File: src/rtl/draw_pkg.sv
// Shared types and dimension constants for the draw engine and its scan counter.
package draw_pkg;

   typedef enum logic [1:0] {
      IDLE  = 2'd0,
      SCAN  = 2'd1,
      FLUSH = 2'd2
   } drawState_e;

   localparam int SCREEN_W_DEF = 160;
   localparam int SCREEN_H_DEF = 120;
   localparam int SPRITE_W_DEF = 40;
   localparam int SPRITE_H_DEF = 40;
   localparam int SCREEN_AW    = 15;
   localparam int SPRITE_AW    = 11;

   localparam logic [2:0] KEY_COLOR_DEF = 3'b101;

endpackage

File: src/rtl/draw_scan_counter.sv
// Row-major col/row/linear-address stepper; the address advances by one per step.
// wrap flags the last column, last flags the last row; both together mark the final address.
module draw_scan_counter #(
   parameter int W  = 160,
   parameter int H  = 120,
   parameter int AW = 15
) (
   input  logic          clk,
   input  logic          reset,
   input  logic          clear,
   input  logic          step,
   output logic [7:0]    col,
   output logic [6:0]    row,
   output logic [AW-1:0] addr,
   output logic          wrap,
   output logic          last
);

   assign wrap = (col == 8'(W - 1));
   assign last = (row == 7'(H - 1));

   always_ff @(posedge clk) begin
      if (reset || clear) begin
         col  <= '0;
         row  <= '0;
         addr <= '0;
      end else if (step) begin
         if (wrap && last) begin
            col  <= '0;
            row  <= '0;
            addr <= '0;
         end else if (wrap) begin
            col  <= '0;
            row  <= row + 7'd1;
            addr <= addr + AW'(1);
         end else begin
            col  <= col + 8'd1;
            addr <= addr + AW'(1);
         end
      end
   end

endmodule

File: src/rtl/draw_engine.sv
// Scans a full screen or a sprite, absorbs the one-cycle ROM latency and emits
// a clipped, colour-keyed pixel stream to the VGA adapter.
module draw_engine
   import draw_pkg::*;
#(
   parameter int         SCREEN_W  = SCREEN_W_DEF,
   parameter int         SCREEN_H  = SCREEN_H_DEF,
   parameter int         SPRITE_W  = SPRITE_W_DEF,
   parameter int         SPRITE_H  = SPRITE_H_DEF,
   parameter logic [2:0] KEY_COLOR = KEY_COLOR_DEF
) (
   input  logic                 clk,
   input  logic                 reset,
   input  logic                 start,
   input  logic                 isSprite,
   input  logic                 black,
   input  logic [7:0]           xOrigin,
   input  logic [6:0]           yOrigin,
   input  logic [4:0]           memorySelIn,
   input  logic [2:0]           romColor,
   output logic [4:0]           memorySel,
   output logic [SCREEN_AW-1:0] screenCount,
   output logic [SPRITE_AW-1:0] spriteCount,
   output logic [7:0]           x,
   output logic [6:0]           y,
   output logic [2:0]           color,
   output logic                 plot,
   output logic                 busy,
   output logic                 done,
   output drawState_e           stateDbg
);

   drawState_e state, stateNext;
   logic       isSpriteQ, blackQ;
   logic [7:0] xOriginQ;
   logic [6:0] yOriginQ;
   logic       accept, scanning, scanEnd;

   logic [7:0]           scrCol, sprCol, colSel, colQ;
   logic [6:0]           scrRow, sprRow, rowSel, rowQ;
   logic [SCREEN_AW-1:0] scrAddr;
   logic [SPRITE_AW-1:0] sprAddr;
   logic                 scrWrap, scrLast, sprWrap, sprLast;
   logic                 validQ, clipped, keyed;
   logic [8:0]           xSum;
   logic [7:0]           ySum;

   assign accept   = (state == IDLE) && start;
   assign scanning = (state == SCAN);
   assign scanEnd  = isSpriteQ ? (sprWrap && sprLast) : (scrWrap && scrLast);

   always_ff @(posedge clk) begin
      if (reset) begin
         state     <= IDLE;
         isSpriteQ <= 1'b0;
         blackQ    <= 1'b0;
         xOriginQ  <= '0;
         yOriginQ  <= '0;
         memorySel <= '0;
      end else begin
         state <= stateNext;
         if (accept) begin
            isSpriteQ <= isSprite;
            blackQ    <= black;
            xOriginQ  <= xOrigin;
            yOriginQ  <= yOrigin;
            memorySel <= memorySelIn;
         end
      end
   end

   always_comb begin
      stateNext = state;
      case (state)
         IDLE:    if (start) stateNext = SCAN;
         SCAN:    if (scanEnd) stateNext = FLUSH;
         FLUSH:   stateNext = IDLE;
         default: stateNext = IDLE;
      endcase
   end

   draw_scan_counter #(.W(SCREEN_W), .H(SCREEN_H), .AW(SCREEN_AW)) screenScan (
      .clk(clk), .reset(reset), .clear(accept), .step(scanning && !isSpriteQ),
      .col(scrCol), .row(scrRow), .addr(scrAddr), .wrap(scrWrap), .last(scrLast)
   );

   draw_scan_counter #(.W(SPRITE_W), .H(SPRITE_H), .AW(SPRITE_AW)) spriteScan (
      .clk(clk), .reset(reset), .clear(accept), .step(scanning && isSpriteQ),
      .col(sprCol), .row(sprRow), .addr(sprAddr), .wrap(sprWrap), .last(sprLast)
   );

   assign colSel = isSpriteQ ? sprCol : scrCol;
   assign rowSel = isSpriteQ ? sprRow : scrRow;

   // The pixel stage travels alongside the ROM read so romColor lines up with it.
   always_ff @(posedge clk) begin
      if (reset) begin
         validQ <= 1'b0;
         colQ   <= '0;
         rowQ   <= '0;
      end else begin
         validQ <= scanning;
         colQ   <= colSel;
         rowQ   <= rowSel;
      end
   end

   assign xSum    = isSpriteQ ? ({1'b0, xOriginQ} + {1'b0, colQ}) : {1'b0, colQ};
   assign ySum    = isSpriteQ ? ({1'b0, yOriginQ} + {1'b0, rowQ}) : {1'b0, rowQ};
   assign clipped = (xSum >= 9'(SCREEN_W)) || (ySum >= 8'(SCREEN_H));
   assign keyed   = isSpriteQ && !blackQ && (romColor == KEY_COLOR);

   assign x     = xSum[7:0];
   assign y     = ySum[6:0];
   assign color = (validQ && !blackQ) ? romColor : 3'b000;
   assign plot  = validQ && !clipped && !keyed;

   assign screenCount = (scanning && !isSpriteQ) ? scrAddr : '0;
   assign spriteCount = (scanning && isSpriteQ) ? sprAddr : '0;
   assign busy        = (state != IDLE);
   assign done        = (state == FLUSH);
   assign stateDbg    = state;

endmodule

File: config.mk
export PLATFORM = asap7
export DESIGN_NAME = draw_engine
export DESIGN_NICKNAME = d
export VERILOG_FILES = /design/src/rtl/draw_pkg.sv /design/src/rtl/draw_scan_counter.sv /design/src/rtl/draw_engine.sv
export SDC_FILE = /design/constraint.sdc
export NUM_CORES = 1
export LEC_CHECK = 0
export ABC_CLOCK_PERIOD_IN_PS = 256
export BUFFER_PORTS_ARGS = -buffer_cell BUFx2_ASAP7_75t_R
export CAP_MARGIN = 10
export CELL_PAD_IN_SITES_DETAIL_PLACEMENT = 0
export CELL_PAD_IN_SITES_GLOBAL_PLACEMENT = 1
export CORE_UTILIZATION = 39
export CORNER = BC
export DETAILED_ROUTE_END_ITERATION = 7
export GPL_TIMING_DRIVEN = 1
export PLACE_DENSITY = 0.78
export SLEW_MARGIN = 20
export SYNTH_ARGS = -nofsm -noshare
export SYNTH_HDL_FRONTEND = slang
export SYNTH_HIERARCHICAL = 1
export SYNTH_MINIMUM_KEEP_SIZE = 0
export SYNTH_SLANG_ARGS = --single-unit
File: constraint.sdc
# times in ps, capacitances in fF
create_clock -name clk -period 256 [get_ports clk]
set_input_delay 0 -clock clk [delete_from_list [all_inputs] [get_ports clk]]
set_output_delay 0 -clock clk [all_outputs]
set_load 5 [all_outputs]
==> out/qor.yml, run 1 <==
outcome: "finished, violations left"
failed_checks: "negative setup slack"
clockBufferDepth: 2
core_um2: 214.2
synth_most_common_cell: "DFFHQNx1"
io_pins: 82
slew_viol_final: 0
setup_violations: 4
drv_cap: 0
syn_area_per_cell_um2: 0.1249
grt.total_usage_pct: 7.795
powerDensity_nw_per_um2: 12620
dieHeight_um: 16.74
hp-class: "in2reg"
first_pass_iters: 4
final_cell_area_um2: 101.0
cts_root_buf: "BUFx4"
cp_max_fo: 3
initial_utilization_pct: 39.59
startpoint_type: "flip-flop"
yosysWarnings: 34
synth.largest_area_cell: "DFFHQNx1"
rsz0062_at_grt: "true"
grt_overflow: 0
layoutNonFillerInstCount: 943
fin_crit_sh_pct: 112.9
syn_to_final_growth_pct: 19.17
synth_top_cell_area_share_pct: 33.02
worstSetupPathType: "reg2out"
yosys-top-cells-area: "DFFHQNx1 (33%), AND2x2 (8.0%), OA211x2 (4.5%)"
place_inst: 849
synth_seq_cells: 96
dieArea_um2: 280.4
yosysSeqAreaShare_pct: 33.02
cts-buffers-inserted: 9
synth_area_um2: 84.78
fin_util_pct: 47.18
cts_tree: "done"
num_vias: 6422
grt_max_degree: 28
worst_setup_path_end_kind: "primary output"
synth_common_cells: "DFFHQNx1 (96), INVx1 (81), AND2x2 (78)"
period_minus_slack_ps: 289.1
final.fill_count: 1093
clk_latency_ps: 50
required_ps: 256
synth.distinct_cells: 46
post_drt_via_cell_ratio: 6.810
finalWorstSetupSlack_ps: -33.15
max_slew_margin_pct: 76.13
power_leakage_nw: 68.83
worst_pin_slew_ps: 76.40
drive_gt1_share_pct: 51.86
rows: 54
irDropWorstVdd_mv: 4.050
synth_nets: 709
hold_viol_final: 0
synthCells: 679
clkSinkCount: 96
clk_pin_slew_ps: 25
cts_max_level: 3
finalClockSkew_ps: 4.093
regArea_um2: 28.07
grt_pass1_vias: 6219
wire_per_inst_um: 1.899
nets: 860
multiInputGateArea_um2: 49.75
hpwl_um: 1307
max_clock_freq_ghz: 3.458
synthFlopType: "DFFHQNx1"
placed_area_um2: 92.54
diodes: 0
place_congestion: 0.5752
drc: 0
io_buffers: 81
grt_pass1_wl_um: 2931
die_w_um: 16.74
antenna_left: 0
synthArstFlopShare_pct: 0
drtIter0Drc: 136
cp.arrival_ps: 289
routed_wl_um: 1791
## flip-flops by register name, summed over array words and instances (netlist names)
| signal | count |
|---|---|
| screenScan/addr | 15 |
| stateDbg | 2 |
| spriteScan/addr | 11 |
| blackQ | 1 |
| colQ | 8 |
| xOriginQ | 8 |
| rowQ | 7 |
| isSpriteQ | 1 |
| memorySel | 5 |
| spriteScan/row | 7 |
| screenScan/row | 7 |
| validQ | 1 |
| yOriginQ | 7 |
| screenScan/col | 8 |
| spriteScan/col | 8 |
## timing repair
action / 4_1_cts / 5_1_grt
pin swaps: 10 / 11
endpoints found under the hold margin: 40 / 0
endpoints found under the setup margin: 6 / 7
hold buffers: 61 / 0
resized for setup: 14 / 8
setup buffers: 11 / 7
## metal layers
layer | track usage [%] | wire (µm) | up-vias
M3 | 16.08 | 898 | 279
M1 | - | - | 2628
M6 | 0 | 0 | 0
M5 | 2.060 | 38 | 0
M7 | 0 | 0 | -
M2 | 17.90 | 739 | 3467
M4 | 1.794 | 113 | 48
## power breakdown
group / total, mW / switching [mW] / internal, mW
sequential: 0.613 / 0.0233 / 0.589
combinational: 0.263 / 0.134 / 0.129
clock: 0.400 / 0.212 / 0.188
total: 1.28 / 0.369 / 0.907
## cells by family after synthesis
family,share of synthesized area (%)
compound gates,20.14
xor+xnor,6.071
fa+ha+maj,1.255
buf+inv,8.547
flops,33.02
simple gates,30.97
## layout by cell type (no fill, tap or decap), types with 5 or more instances in the layout
cell type	count
OA31x2	5
DFFHQNx2	5
OR3x1	29
XOR2x2	8
OR4x1	22
XNOR2x2	23
BUFx4	9
AND3x1	36
AO31x2	10
AND4x1	7
INVx2	10
AND5x1	5
BUFx6f	5
AO21x1	34
BUFx2	137
OA211x2	33
INVx1	76
OR5x1	12
DFFHQNx1	91
NOR2x1	21
AND3x2	7
AND2x2	78
BUFx3	38
OAI21x1	16
NAND2x1	31
AO221x1	5
MAJx2	5
OR2x2	15
OA21x2	22
## through the flow
step / hold WS, ps / setup WS, ps / TNS [ps] / total power, mW
detailed placement: 14.75 / 5.867 / 0 / 0.8614
floorplan: -5.266 / 0.6413 / 0 / 0.8218
CTS: 1.743 / -38.52 / -70.73 / 1.278
finish: 2.253 / -33.15 / -66.52 / 1.275
global route: 0.5583 / -43.54 / -114.3 / 1.310
global placement: 14.71 / 11.13 / 0 / 0.8593
## path summary, 6_finish.rpt
path,start,end,slack [ps],depth (start not counted)
worst max-delay path,rowQ[0],plot,-33,10
worst min-delay path,xOrigin[5],xOriginQ[5],2,5
worst max register to register,stateDbg[0],screenScan/addr[13],12,6
worst min register to register,screenScan/row[2],screenScan/row[2],48,1
## critical path: stages, from the launching register on
cell	delay (ps)
DFFHQNx1	42
NOR2x1	14
FAx1	19
MAJx2	26
OA211x2	25
OA211x2	23
AO221x1	27
NAND3x1	11
AO221x1	16
OA211x2	21
BUFx6f	14
## cell type report
cell class	count	area share [%]
Multi-Input combinational cell	457	49.24
Inverter	87	3.939
Clock buffer	13	1.760
Tap cell	108	3.117
Timing Repair Buffer	179	13.82
Clock inverter	3	0.3463
Sequential cell	96	27.78
No activity file was read; power rests on OpenSTA's default activity.
==> inputs of run 2 (changes only) <==
--- a/config.mk
+++ b/config.mk
@@ -8,13 +8,11 @@
 export ABC_CLOCK_PERIOD_IN_PS = 256
 export BUFFER_PORTS_ARGS = -buffer_cell BUFx2_ASAP7_75t_R
 export CAP_MARGIN = 10
-export CELL_PAD_IN_SITES_DETAIL_PLACEMENT = 0
-export CELL_PAD_IN_SITES_GLOBAL_PLACEMENT = 1
 export CORE_UTILIZATION = 39
 export CORNER = BC
 export DETAILED_ROUTE_END_ITERATION = 7
 export GPL_TIMING_DRIVEN = 1
-export PLACE_DENSITY = 0.78
+export PLACE_DENSITY = 0.65
 export SLEW_MARGIN = 20
 export SYNTH_ARGS = -nofsm -noshare
 export SYNTH_HDL_FRONTEND = slang
==> run 2 against run 1 <==
The flow still finishes with violations (negative setup slack). Via count fell by 2.8%. Maximum frequency rose by 1.3%. Clock skew fell by 0.74 ps. Register-to-register slack improved by 18 ps. Setup slack improved by 3.6 ps. Clock power rose by 1%. Cell count fell by 0.53%. Sequential share of layout area rose by 0.082 points. Flip-flop and latch count did not move. Non-clock buffer count fell by 5. Sequential power barely moved.
==> out/qor.yml, run 2 (synthesized netlist as in run 1, its figures left out) <==
cts_max_level: 3
largest_reg_flops: 15
nets: 855
required_ps: 256
dieArea_um2: 280.4
worst_pin_slew_ps: 74.55
regMostFlops: "screenScan/addr"
wl_m4_um: 94
cts_root_buf: "BUFx4"
max_slew_margin_pct: 76.70
irDropWorstVdd_mv: 3.182
wire_per_inst_um: 1.779
max_clock_freq_ghz: 3.502
layout_common_cells: "BUFx2 (139), DFFHQNx1 (92), AND2x2 (77)"
hpwl_um: 1212
clockBufferDepth: 2
worst_setup_path_end_kind: "primary output"
grt_overflow: 0
rsz0062_at_grt: "true"
syn_to_final_growth_pct: 18.76
failed_checks: "negative setup slack"
cts_tree: "done"
place_congestion: 0.5678
antenna_left: 0
multiInputGateArea_um2: 49.81
io_buffers: 81
clkSinkCount: 96
tns_ps: -51.00
min_to: "xOriginQ[6]"
cp.arrival_ps: 286
worstSetupPathType: "reg2out"
core_um2: 214.2
clk_latency_ps: 49
cp_top_family: "compound AO/OA/AOI/OAI gates"
worstReg2RegEnd: "spriteScan/addr[0]"
place_inst: 852
reg_top3: "screenScan/addr (15), spriteScan/addr (11)"
dieHeight_um: 16.74
cp_max_fo: 3
outcome: "finished, violations left"
fin_crit_sh_pct: 111.6
cp_slowest_stage_delay_ps: 42
powerDensity_nw_per_um2: 12700
rows: 54
placed_area_um2: 92.80
holdPathStages: 5
clk_pin_slew_ps: 22
post_drt_via_cell_ratio: 6.652
layoutNonFillerInstCount: 938
finalClockSkew_ps: 3.350
grt_pass1_vias: 5929
hold_viol_final: 0
finalWorstSetupSlack_ps: -29.57
num_vias: 6240
wl_m3_um: 816
crit_buf_inv: 1
hp-class: "in2reg"
cts-buffers-inserted: 9
cp_cell_sequence: "NOR2x1, FAx1, MAJx2, OA211x2, OA211x2, AO221x1, NAND3x1, AO221x1, OA211x2, BUFx6f"
grt_max_degree: 33
startpoint_type: "flip-flop"
io_pins: 82
slew_viol_final: 0
fin_util_pct: 47.02
drive_gt1_share_pct: 51.57
die_w_um: 16.74
final_cell_area_um2: 100.7
final_common_cell: "BUFx2"
drv_cap: 0
crit_top_cell: "OA211x2"
drtIter0Drc: 100
regToRegSetupSlack_ps: 31
regArea_um2: 28.05
p_total_mw: 1.279
setup_violations: 3
drc: 0
first_pass_iters: 4
wl_m2_um: 715
grt.total_usage_pct: 7.218
worst_hold_slack_ps: 4.167
routed_wl_um: 1669
r2r_cells: 6
r2r-start: "isSpriteQ"
crit_slowest_cell: "DFFHQNx1"
dp_slack_ps: 10.14
period_minus_slack_ps: 285.6
path_depth: 10
power_leakage_nw: 68.05
worst_hold_startpoint: "xOrigin[6]"
grt_pass1_wl_um: 2721
final.fill_count: 1063
initial_utilization_pct: 39.59
diodes: 0
==> run 2: cell types whose count changed in the layout (fill, tap and decap cells not counted), sizes merged <==
cell  previous run  this run
BUF            192       190
INV             90        87
==> run 2: where the power goes <==
group | leakage (nW) | internal, mW | switching (mW)
sequential | 15.9 | 0.590 | 0.0228
clock | 1.82 | 0.213 | 0.191
combinational | 50.3 | 0.130 | 0.132
==> run 2: routing by layer <==
metal | up-vias | global-route usage, % | share of wire (%)
M1 | 2617 | - | -
M2 | 3328 | 17.03 | 43
M3 | 241 | 14.58 | 49
M4 | 54 | 1.669 | 5.6
M5 | 0 | 1.786 | 2.6
M6 | 0 | 0 | 0
M7 | - | 0 | 0
==> run 2: how the worst max path moves through the flow <==
stage	startpoint	to	slack (ps)
2_1_floorplan	isSpriteQ	spriteScan/col[5]	0.6
3_3_place_gp	rowQ[1]	plot	13
3_5_place_dp	rowQ[1]	plot	10
4_1_cts	rowQ[0]	plot	-35
5_1_grt	yOriginQ[0]	plot	-43
6_report	rowQ[0]	plot	-30
==> run 2: cell type report <==
cell class	instances	share of cell area [%]
tap	108	3.128
timing repair buffer	174	13.44
clock buffer	16	2.143
sequential	96	27.86
inverter	87	3.968
multi-input combinational	457	49.46
==> run 2: timing repair <==
| action | 4_1_cts | 5_1_grt |
|---|---|---|
| pin swaps | 9 | 9 |
| hold buffers | 61 | 0 |
| hold endpoints to repair | 32 | 0 |
| endpoints found under the setup margin | 4 | 7 |
| resized for setup | 14 | 9 |
| setup buffers | 8 | 2 |
==> run 2: worst reg2reg max path, stage by stage, from the launching register on <==
cell      delay (ps)
DFFHQNx1          52
INVx1             21
AND3x2            37
INVx3             19
OR3x2             37
OA31x2            35
AND2x4            26
==> inputs of run 3 (changes only) <==
--- a/config.mk
+++ b/config.mk
@@ -5,9 +5,11 @@
 export SDC_FILE = /design/constraint.sdc
 export NUM_CORES = 1
 export LEC_CHECK = 0
+export ABC_AREA = 1
 export ABC_CLOCK_PERIOD_IN_PS = 256
-export BUFFER_PORTS_ARGS = -buffer_cell BUFx2_ASAP7_75t_R
+export BUFFER_PORTS_ARGS = -buffer_cell BUFx3_ASAP7_75t_R
 export CAP_MARGIN = 10
+export CORE_MARGIN = 1
 export CORE_UTILIZATION = 39
 export CORNER = BC
 export DETAILED_ROUTE_END_ITERATION = 7
==> run 3 against run 2 <==
The flow now finishes without violations. Sequential power is 0.7% higher. Combinational power is 37% higher. Non-clock buffer count decreased by 11. Clock power is essentially flat. Maximum frequency grew 12%. Worst hold slack better by 3.9 ps. Power rose by 8.0%. Cell count increased by 8.1%. Flip-flop and latch count unchanged. Core utilization is 0.21 points lower. Critical path depth increased by 1. Largest power group unchanged.
==> out/qor.yml, run 3 <==
finalClockSkew_ps: 3.347
setup_violations: 0
worstSetupPathType: "reg2out"
grt_overflow: 0
outcome: "complete, no violations"
place_congestion: 0.5333
dieArea_um2: 296.5
layout_common_cells: "INVx1 (104), NOR2x1 (101), BUFx3 (100)"
drive_gt1_share_pct: 38.58
startpoint_type: "flip-flop"
power_switching_mw: 0.4192
max_clock_freq_ghz: 3.911
crit_start: "yOriginQ[0]"
drc: 0
yosys-top-cells-area: "DFFHQNx1 (31%), NOR2x1 (9.8%), NAND2x1 (6.5%)"
synthFlopType: "DFFHQNx1"
rows: 56
routed_wl_um: 1691
clockBufferDepth: 2
pwr-share-clk_pct: 29.3
drv_cap: 0
post_drt_via_cell_ratio: 6.196
cp_max_fo: 3
wl_m3_um: 810
max_slew_margin_pct: 68.14
combPwrFrac_pct: 26.0
irDropWorstVdd_mv: 3.452
die_w_um: 17.22
worstReg2RegEnd: "screenScan/addr[14]"
synth_most_common_cell: "INVx1"
wl_m2_um: 735
synthArstFlopShare_pct: 0
cp.arrival_ps: 256
io_pins: 82
synth_common_cells: "INVx1 (105), NOR2x1 (101), DFFHQNx1 (96)"
worst_setup_path_end_kind: "primary output"
cts_root_buf: "BUFx4"
dieHeight_um: 17.22
yosysWarnings: 34
seqPwrFrac_pct: 44.7
power.share.switching_pct: 30.35
regToRegSetupSlack_ps: 30
initial_utilization_pct: 39.37
cts-buffers-inserted: 9
period_minus_slack_ps: 255.7
synth_top_cell_area_share_pct: 30.99
synth_area_um2: 90.32
nets: 928
grt_max_degree: 46
final_cell_area_um2: 107.4
p_int_mw: 0.9618
wl_m4_um: 91
powerDensity_nw_per_um2: 12860
worst_hold_startpoint: "reset"
first_pass_iters: 4
wire_per_inst_um: 1.668
reg_top3: "screenScan/addr (15), spriteScan/addr (11)"
final_common_cell: "INVx1"
largest_reg_flops: 15
num_vias: 6283
worst_pin_slew_ps: 102.0
worst_hold_slack_ps: 8.035
regMostFlops: "screenScan/addr"
grt_pass1_wl_um: 2800
cts_tree: "done"
cts_max_level: 3
clk_pin_slew_ps: 22
synth.largest_area_cell: "DFFHQNx1"
grt_pass1_vias: 6029
synthCells: 749
hold_viol_final: 0
drtIter0Drc: 98
core_um2: 229.4
synth.distinct_cells: 41
antenna_left: 0
hp-class: "in2reg"
diodes: 0
r2r_cells: 9
synth_seq_cells: 96
synth_nets: 779
min_to: "validQ"
required_ps: 256
clkSinkCount: 96
placed_area_um2: 99.84
syn_area_per_cell_um2: 0.1206
syn_to_final_growth_pct: 18.90
grt.total_usage_pct: 7.093
io_buffers: 81
yosysSeqAreaShare_pct: 30.99
r2r-start: "stateDbg[1]"
fin_crit_sh_pct: 99.88
hpwl_um: 1282
clk_latency_ps: 50
slew_viol_final: 0
power_leakage_nw: 69.14
rsz0062_at_grt: "true"
holdPathStages: 4
[run 3: cell type report]
cell class | instances | area [µm²]
Fill cell | 1255 | 122.0
Multi-Input combinational cell | 504 | 54.53
Sequential cell | 96 | 28.01
Timing Repair Buffer | 163 | 13.52
Inverter | 124 | 5.949
Tap cell | 112 | 3.266
Clock buffer | 12 | 1.910
Clock inverter | 3 | 0.2187
[run 3: timing repair]
action	4_1_cts	5_1_grt
gates resized for setup	4	0
pin swaps	6	5
setup endpoints to repair	2	2
setup buffers	10	1
hold buffers	60	0
endpoints found under the hold margin	38	0
[run 3: power groups by stage]
stage          clock (mW)  combinational (mW)  sequential (mW)
3_5_place_dp            0               0.328            0.641
5_1_grt             0.426               0.374            0.619
4_1_cts             0.408               0.360            0.617
3_3_place_gp            0               0.328            0.641
2_1_floorplan           0               0.275            0.639
6_report            0.405               0.359            0.617
[run 3: through the flow]
step	cells	setup WS [ps]	util, %	setup TNS (ps)	power (mW)
2_1_floorplan	749	1.017	-	0	0.9134
3_3_place_gp	928	36.46	43.52	0	0.9687
3_5_place_dp	928	32.76	43.52	0	0.9691
4_1_cts	1013	-1.175	46.77	-1.175	1.385
5_1_grt	1014	-13.09	46.81	-13.63	1.419
6_report	1014	0.3073	46.81	0	1.381
[run 3: logic make-up (layout without fill, tap and decap cells)]
family / after synthesis / after routing / synth area share [%]
simple gates: 319 / 319 / 36.05
flops: 96 / 96 / 30.99
xor+xnor: 33 / 33 / 5.924
compound gates: 147 / 147 / 17.38
buf+inv: 149 / 302 / 8.765
fa+ha+maj: 5 / 5 / 0.8878
[run 3: worst max path at each step]
stage	end	slack, ps	depth (start not counted)
after floorplan	screenScan/addr[11]	1	12
after detailed placement	screenScan/addr[14]	33	9
after global routing	plot	-13	11
after global placement	screenScan/addr[11]	36	9
final	plot	0.3	11
after CTS	plot	-1	11
[run 3: per-layer routing]
layer / vias up / part of all wire (%) / GRT usage [%]
M2: 3324 / 43 / 17.06
M3: 223 / 48 / 13.85
M6: 0 / 0 / 0
M5: 0 / 3.2 / 2.205
M1: 2672 / - / -
M4: 64 / 5.4 / 1.477
M7: - / 0 / 0
[run 3: worst max-delay path, cell delays in order, from the launching register on]
cell and delay [ps]:
DFFHQNx1 47, NOR2x2 14, FAx1 17, INVx1 16, NAND3x1 19, INVx1 9
OAI21x1 10, XNOR2x2 22, AOI21x1 9, OAI21x1 18, NOR2x2 9, BUFx6f 15
